### src/rtl/fetch_unit_if.sv
// Fetch-stage bundle: decode control in, ROM address/data, and the fetched instruction out to decode.
interface fetch_unit_if #(
  parameter int ADDR_WIDTH = 10,
  parameter int DATA_WIDTH = 32
);
  logic                  stall;
  logic                  redirect_valid;
  logic [31:0]           redirect_target;
  logic [ADDR_WIDTH-1:0] imem_addr;
  logic [DATA_WIDTH-1:0] imem_data;
  logic [DATA_WIDTH-1:0] inst;
  logic [31:0]           pc;
  logic [31:0]           pc_plus4;
  logic                  inst_valid;
  logic                  fetch_fault;
  logic [31:0]           fault_addr;

  modport master (
    input  stall, redirect_valid, redirect_target, imem_data,
    output imem_addr, inst, pc, pc_plus4, inst_valid, fetch_fault, fault_addr
  );

  modport slave (
    output stall, redirect_valid, redirect_target, imem_data,
    input  imem_addr, inst, pc, pc_plus4, inst_valid, fetch_fault, fault_addr
  );
endinterface

### src/rtl/fetch_unit.sv
// Instruction fetch: owns the PC, addresses the sync-read ROM from next-PC, halts on a fetch fault.
//   state | meaning
//   BOOT  | first cycle after reset, ROM addressed at RESET_PC
//   RUN   | fetching one instruction per cycle
//   HALT  | fault captured, waiting for reset
module fetch_unit #(
  parameter int          ADDR_WIDTH = 10,
  parameter int          DATA_WIDTH = 32,
  parameter logic [31:0] RESET_PC   = 32'h0000_0000
) (
  input  logic         clk,
  input  logic         rst,
  fetch_unit_if.master bus
);

  typedef enum logic [1:0] {BOOT, RUN, HALT} state_t;

  state_t      state_q, state_d;
  logic [31:0] pc_q, pc_d;
  logic        inst_valid_q, inst_valid_d;
  logic        fetch_fault_q, fetch_fault_d;
  logic [31:0] fault_addr_q, fault_addr_d;
  logic [31:0] pc_next;
  logic        fault;

  always_comb begin
    pc_next       = pc_q;
    fault         = 1'b0;
    state_d       = state_q;
    pc_d          = pc_q;
    inst_valid_d  = inst_valid_q;
    fetch_fault_d = fetch_fault_q;
    fault_addr_d  = fault_addr_q;
    case (state_q)
      BOOT: begin
        pc_next      = RESET_PC;
        pc_d         = RESET_PC;
        inst_valid_d = 1'b1;
        state_d      = RUN;
      end
      RUN: begin
        if (bus.redirect_valid)  pc_next = bus.redirect_target;
        else if (bus.stall)      pc_next = pc_q;
        else                     pc_next = pc_q + 32'd4;
        fault = (pc_next[1:0] != 2'b00) || (pc_next[31:ADDR_WIDTH+2] != '0);
        if (fault) begin
          // pc stays on the last good instruction so the fault is debuggable
          fault_addr_d  = pc_next;
          fetch_fault_d = 1'b1;
          inst_valid_d  = 1'b0;
          state_d       = HALT;
        end else begin
          pc_d         = pc_next;
          inst_valid_d = 1'b1;
        end
      end
      default: begin
        pc_next      = pc_q;
        inst_valid_d = 1'b0;
        state_d      = HALT;
      end
    endcase
  end

  always_ff @(posedge clk) begin
    if (rst) begin
      state_q       <= BOOT;
      pc_q          <= RESET_PC;
      inst_valid_q  <= 1'b0;
      fetch_fault_q <= 1'b0;
      fault_addr_q  <= 32'd0;
    end else begin
      state_q       <= state_d;
      pc_q          <= pc_d;
      inst_valid_q  <= inst_valid_d;
      fetch_fault_q <= fetch_fault_d;
      fault_addr_q  <= fault_addr_d;
    end
  end

  assign bus.imem_addr   = fault ? pc_q[ADDR_WIDTH+1:2] : pc_next[ADDR_WIDTH+1:2];
  assign bus.inst        = inst_valid_q ? bus.imem_data : '0;
  assign bus.pc          = pc_q;
  assign bus.pc_plus4    = pc_q + 32'd4;
  assign bus.inst_valid  = inst_valid_q;
  assign bus.fetch_fault = fetch_fault_q;
  assign bus.fault_addr  = fault_addr_q;

endmodule

### src/flat_wrapper.sv
// flat-port wrapper written by rule: the top's interface ports become plain ports
module fetch_unit_flat 
#(
  parameter int          ADDR_WIDTH = 10,
  parameter int          DATA_WIDTH = 32,
  parameter logic [31:0] RESET_PC   = 32'h0000_0000
)
  (clk, rst, bus_stall, bus_redirect_valid, bus_redirect_target, bus_imem_data, bus_imem_addr, bus_inst, bus_pc, bus_pc_plus4, bus_inst_valid, bus_fetch_fault, bus_fault_addr);
  fetch_unit_if #(.ADDR_WIDTH(ADDR_WIDTH), .DATA_WIDTH(DATA_WIDTH)) bus_i ();
  input  logic clk;
  input  logic rst;
  input wire logic [$bits(bus_i.stall)-1:0] bus_stall;
  input wire logic [$bits(bus_i.redirect_valid)-1:0] bus_redirect_valid;
  input wire logic [$bits(bus_i.redirect_target)-1:0] bus_redirect_target;
  input wire logic [$bits(bus_i.imem_data)-1:0] bus_imem_data;
  output wire logic [$bits(bus_i.imem_addr)-1:0] bus_imem_addr;
  output wire logic [$bits(bus_i.inst)-1:0] bus_inst;
  output wire logic [$bits(bus_i.pc)-1:0] bus_pc;
  output wire logic [$bits(bus_i.pc_plus4)-1:0] bus_pc_plus4;
  output wire logic [$bits(bus_i.inst_valid)-1:0] bus_inst_valid;
  output wire logic [$bits(bus_i.fetch_fault)-1:0] bus_fetch_fault;
  output wire logic [$bits(bus_i.fault_addr)-1:0] bus_fault_addr;
  assign bus_i.stall = bus_stall;
  assign bus_i.redirect_valid = bus_redirect_valid;
  assign bus_i.redirect_target = bus_redirect_target;
  assign bus_i.imem_data = bus_imem_data;
  assign bus_imem_addr = bus_i.imem_addr;
  assign bus_inst = bus_i.inst;
  assign bus_pc = bus_i.pc;
  assign bus_pc_plus4 = bus_i.pc_plus4;
  assign bus_inst_valid = bus_i.inst_valid;
  assign bus_fetch_fault = bus_i.fetch_fault;
  assign bus_fault_addr = bus_i.fault_addr;
  fetch_unit #(.ADDR_WIDTH(ADDR_WIDTH), .DATA_WIDTH(DATA_WIDTH), .RESET_PC(RESET_PC)) u_core (.clk(clk), .rst(rst), .bus(bus_i));
endmodule
### config.mk
export PLATFORM = ihp-sg13g2
export DESIGN_NAME = fetch_unit_flat
export DESIGN_NICKNAME = d
export VERILOG_FILES = /design/src/rtl/fetch_unit_if.sv /design/src/rtl/fetch_unit.sv /design/src/flat_wrapper.sv
export SDC_FILE = /design/constraint.sdc
export NUM_CORES = 1
export LEC_CHECK = 0
export BUFFER_PORTS_ARGS = -buffer_cell sg13g2_buf_2
export CORE_UTILIZATION = 25
export CTS_CLUSTER_SIZE = 6
export DETAILED_ROUTE_END_ITERATION = 8
export GPL_TIMING_DRIVEN = 0
export SYNTH_ARGS = -nofsm -noshare
export SYNTH_HDL_FRONTEND = slang
export SYNTH_SLANG_ARGS = --single-unit
### constraint.sdc
create_clock -name clk -period 4.07 [get_ports clk]
set_clock_uncertainty 0.05 [all_clocks]
set_input_delay 0.2035 -clock clk [delete_from_list [all_inputs] [get_ports clk]]
set_output_delay 0.2035 -clock clk [all_outputs]
set_load 0.1 [all_outputs]
== Yosys cells after proc, flatten, opt, wreduce, memory -nomap -nowiden ==
Cells that the tools add are included.
Word-level totals
  bits of input ports: 68
  register bits after elaboration: 68
Operators by class
  muxes and demuxes: 13
  reduce and logical (&&, ||, !) cells: 7
  eq/ne operators: 3
  add/subtract/negate cells: 1
Operator list (number)
  32-bit 2-to-1 mux: 5
  32-bit case mux with 2 select lines: 1
  32-bit by 3-bit adder with 32-bit output, second input constant: 1
  12-bit case mux with 2 select lines: 1
  20-bit nonzero test: 1
  10-bit 2-to-1 mux: 1
  2-bit case mux with 2 select lines: 1
  2-bit AND reduction: 2
  2-bit nonzero test: 2
  2-bit by 1-bit == test with 1-bit output, second input constant: 1
  2-bit zero test: 1
  1-bit 2-to-1 mux: 2
  2-bit 2-to-1 mux: 1
  2-bit by 1-bit inequality test with 1-bit output, second input constant: 1
  2-bit inequality test, second input constant: 1
  1-bit case mux with 2 select lines: 1
  1-bit logical OR: 1

== Depth between registers and ports, before layout ==
  depth in word-level cells: 8
  depth in mapped cells: 14

== Worst setup path after synthesis ==
Ideal clock, no wire load.
  path kind: reg2out
  from: register u_core.pc_q[9], in the netlist u_core.bus.pc[9]
  to: output port bus_imem_addr[3]
  stages on the path, launching flop included: 15
  path slack: 1271 ps
  arrival: 2546 ps
  path buffers: 5
  data required time: 3817 ps
  path through: dfrbpq_1 > buf_4 > nand4_1 > buf_4 > nor3_2 > buf_8 > nand3_1 > xnor2_1 > nand3_1 > a221oi_1 > and4_1 > buf_8 > buf_8 > mux2_1 > nand2_1
Between the ends
  cells in the longest elaborated chain, start to end: 8
Ends and longest elaborated chain
  from (decl): RTL line fetch_unit.sv:19  | logic [31:0] pc_q, pc_d;
  from (signal assigned): RTL line fetch_unit.sv:74  | pc_q <= pc_d;
  32-bit by 3-bit adder with 32-bit output: RTL line fetch_unit.sv:44  | else pc_next = pc_q + 32'd4;
  32-bit 2-to-1 mux: RTL line fetch_unit.sv:43  | else if (bus.stall) pc_next = pc_q;
  32-bit 2-to-1 mux: RTL line fetch_unit.sv:42  | if (bus.redirect_valid) pc_next = bus.redirect_target;
  32-bit 2-to-1 mux: RTL line fetch_unit.sv:34  | case (state_q)
  20-bit nonzero test: RTL line fetch_unit.sv:45  | fault = (pc_next[1:0] != 2'b00) || (pc_next[31:ADDR_WIDTH+2] != '0);
  1-bit logical OR: RTL line fetch_unit.sv:45
  1-bit 2-to-1 mux: RTL line fetch_unit.sv:34
  10-bit 2-to-1 mux: RTL line fetch_unit.sv:81  | assign bus.imem_addr = fault ? pc_q[ADDR_WIDTH+1:2] : pc_next[ADDR_WIDTH+1:2];
  to (decl): RTL line flat_wrapper.sv:16  | output wire logic [$bits(bus_i.imem_addr)-1:0] bus_imem_addr;
No other way between the ends. The select of a mux whose other input is x is not followed.

== Worst setup path in the final report ==
  from: register u_core.pc_q[2], in the netlist u_core.bus.pc[2]
  to: output port bus_imem_addr[4]
Between the ends
  cells in the longest elaborated chain, start to end: 8
  elaborated cells on any way between the ends: 9
  those cells by class: 1 x add/sub; 6 x mux; 2 x reduce/logical
Ends and longest elaborated chain (RTL line)
  32-bit by 3-bit adder with 32-bit output (*): fetch_unit.sv:44
  32-bit 2-to-1 mux (*): fetch_unit.sv:43
  32-bit 2-to-1 mux (*): fetch_unit.sv:42
  32-bit 2-to-1 mux (*): fetch_unit.sv:34
  20-bit nonzero test: fetch_unit.sv:45
  1-bit logical OR: fetch_unit.sv:45
  1-bit 2-to-1 mux: fetch_unit.sv:34
  10-bit 2-to-1 mux (*): fetch_unit.sv:81
Every way passes the cells marked *; elsewhere a longest branch is shown, timed or not. The select of a mux whose other input is x is not followed.

==> results.py <==
metrics = {
    "timing": {
        "fin_crit_sh_pct": 86.7,
        "rsz0062_at_grt": "no",
        "drv_fanout": 1,
        "max_freq_mhz": 283,
        "setup_viol": 0,
        "fin_crit_ns": 3.53,
        "hold_viol_final": 0,
        "slew-limit-headroom_pct": 81.5,
        "fin_setup_tns_ns": 0,
        "worst_slew_pin_slew_ns": 0.465,
        "final_max_slew_viol_count": 0,
    },
    "yosys": {
        "yosysUniqueCellTypes": 33,
        "synth_area_leaders": "dfrbpq_1, xnor2_1, nand2_1, a21oi_1, mux2_1",
        "synth_most_common_cell": "nand2_1",
        "synth_top_area_cell": "dfrbpq_1",
        "synth.avg_cell_area_um2": 14.7,
        "synth_flop_cell": "dfrbpq_1",
        "yosysWarningCount": 1,
        "syn-instance-count": 616,
        "yosysTopAreaCellShare_pct": 36.8,
        "netlist_area_um2": 9060,
        "ys_ff_latch": 68,
        "synth_common_cells": "nand2_1, dfrbpq_1, xnor2_1",
        "yosysSeqAreaShare_pct": 36.8,
    },
    "finish": {
        "drive_gt1_share_pct": 29.6,
        "final_net_count": 1015,
        "diodes": 0,
        "syn_to_final_growth_pct": 38.1,
        "fin_cells": 957,
    },
    "routing": {
        "wirelength_um": 28900,
        "drc_errors": 0,
        "drt_iter0_markers": 293,
        "wire_per_inst_um": 30.2,
        "avgViaCountPerCell": 5.43,
        "vias": 5197,
        "firstDrtPassIters": 4,
        "detail-route-antenna-nets": 0,
    },
    "power": {
        "power.density_nw_per_um2": 169,
        "p_clk_share_pct": 40.2,
        "total_power_w": 0.00212,
        "ir_drop_mv": 3.75,
        "p_seq_share_pct": 44.3,
        "p_sw_share_pct": 23.7,
        "power_switching_w": 0.000501,
        "p_leak_nw": 1480,
        "p_int_w": 0.00161,
        "pwr-share-comb_pct": 15.5,
    },
    "placed_design": {
        "placedCellCount": 928,
        "routabilityCongestion": 0.568,
        "hpwl_um": 24700,
        "port_buffers": 204,
    },
    "setup_path": {
        "worst-setup-path-type": "flop to output pin",
        "worst_path_max_delay_cell": "and4_1",
        "cp.required_ns": 3.82,
        "rr_endpoint": "u_core.bus.fault_addr[18]",
        "timing.critical_path.to": "bus_imem_addr[4]",
        "cp_max_fo": 8,
        "cp-end-kind": "output pin",
        "arrival_ns": 3.28,
        "rrSetupSlack_ns": 0.91,
        "rr_startpoint": "u_core.bus.pc[2]",
        "worstPathCellList": "buf_8 -> buf_1 -> nand4_1 -> buf_4 -> buf_4 -> buf_1 -> nor4_2 -> nand2_1 -> a221oi_1 -> o21ai_1 -> a221oi_1 -> and4_1 -> buf_8 -> buf_8 -> buf_1 -> mux2_1 -> nand2_1 -> buf_2",
        "startpoint": "u_core.bus.pc[2]",
        "ff2ff_path_depth": 18,
        "cp-start-kind": "flop",
        "cp_slowest_stage_delay_ns": 0.24,
    },
    "status": {
        "status": "finished, violations left",
        "failed_checks": "max-fanout violations",
    },
    "global_routing": {
        "grt.busiest_layer": "Metal2",
        "grt_max_degree": 17,
        "grt_util_metal3_pct": 12.8,
        "metal4_usage_pct": 0.491,
        "metal2_usage_pct": 16.9,
        "antenna_found_initial": 0,
        "grt_use_total_pct": 7.44,
        "first_global_vias": 5530,
        "overflow": 0,
        "grt_pass1_wl_um": 41200,
    },
    "clock_tree": {
        "htreeDepth": 4,
        "postCtsSetupBuffers": 0,
        "post_cts_resized": 0,
        "cts_root_buf": "buf_8",
        "cts_sinks": 68,
        "hold_buffers": 0,
        "clockBufferDepth": 2,
        "cts_buffers": 17,
        "clk_pin_slew_ns": 0.03,
        "cts_tree": "built",
        "clock_latency_ns": 0.30,
    },
    "floorplanning": {
        "die_area_um2": 50800,
        "rows": 49,
        "fp.dieH_um": 225,
        "core-area_um2": 35100,
        "ios": 208,
        "tap_cells": 0,
        "die-width_um": 225,
        "initial_core_util_pct": 25.8,
    },
    "min_path": {
        "hold_class": "input pin to flop",
    },
    "run": {
        "maxCapViolations": 0,
    },
}
-- cells by family after synthesis --
family | Yosys count | synth area share, %
buffers and inverters | 92 | 10.6
and+or+nand+nor | 288 | 30.0
other | 1 | 0.0801
xor gates and xnor gates | 55 | 8.82
AOI/OAI and AO/OA | 91 | 9.52
muxes | 21 | 4.21
DFF | 68 | 36.8
-- layout make-up --
class                   count  area [um^2]
fillers                  2325        22600
multi-input cells         455         4760
flip-flops and latches     68         3330
repair buffers            245         2150
plain buffers              66          815
clock buffers              17          749
tie cells                  68          494
inverters                  26          142
clock inverters            12         65.3
-- state kept, by name, summed over array words and instances (netlist names) --
register / count
u_core.bus.fault_addr: 32
u_core.bus.pc: 32
u_core.bus.inst_valid: 1
u_core.state_q: 2
u_core.bus.fetch_fault: 1
-- power groups by stage --
stage,Combinational (W),Clock [W],Sequential (W)
6_report,0.000327,0.000851,0.000937
5_1_grt,0.000347,0.000888,0.000939
4_1_cts,0.000328,0.000863,0.000937
3_5_place_dp,0.000327,0,0.000946
3_3_place_gp,0.000314,0,0.000945
2_1_floorplan,0.000170,0,0.00100
-- worst min path at each step --
stage                            startpoint                   endpoint  slack, ns  cells past startpoint
detailed placement   u_core.bus.fetch_fault     u_core.bus.fetch_fault       0.25                      2
floorplan                 u_core.state_q[1]           u_core.bus.pc[0]       0.32                      2
finish              bus_redirect_target[19]  u_core.bus.fault_addr[19]       0.14                      5
global route        bus_redirect_target[19]  u_core.bus.fault_addr[19]       0.15                      5
global placement     u_core.bus.fetch_fault     u_core.bus.fetch_fault       0.23                      2
CTS                  bus_redirect_target[3]   u_core.bus.fault_addr[3]       0.13                      5
-- critical path, delay by kind of cell, from the launching register on --
kind | cells | cell delay, ns
AOI/OAI and AO/OA | 3 | 0.51
buffers and inverters | 9 | 1.33
DFF | 1 | 0.19
muxes | 1 | 0.24
and+or+nand+nor | 5 | 0.72
-- cells in the final DEF (no fill, tap or decap), types with 34 or more instances in the layout --
master	Yosys	layout
o21ai_1	42	42
and2_1	37	37
dfrbpq_1	68	68
a21oi_1	42	42
buf_1	36	77
tiehi	1	68
nand3_1	34	34
xnor2_1	52	52
inv_1	26	38
nand2_1	79	79
buf_2	5	209
-- stage by stage --
step / cell area (um^2) / setup slack, ns / utilization [%] / hold WS [ns]
6_report: 12500 / 0.540 / 35.6 / 0.139
4_1_cts: 12500 / 0.496 / 35.6 / 0.134
3_3_place_gp: 11400 / 1.40 / 32.4 / 0.233
3_5_place_dp: 11700 / 0.839 / 33.3 / 0.245
2_1_floorplan: 9540 / 1.27 / - / 0.322
5_1_grt: 12500 / 0.275 / 35.6 / 0.153
-- routing by layer --
| metal | wire length (um) | share of wire [%] |
|---|---|---|
| Metal4 | 1050 | 3.6 |
| Metal3 | 13800 | 48 |
| Metal2 | 14000 | 49 |
| Metal5 | 12 | 0.042 |
Note: power is estimated with default switching activity, not from simulation.
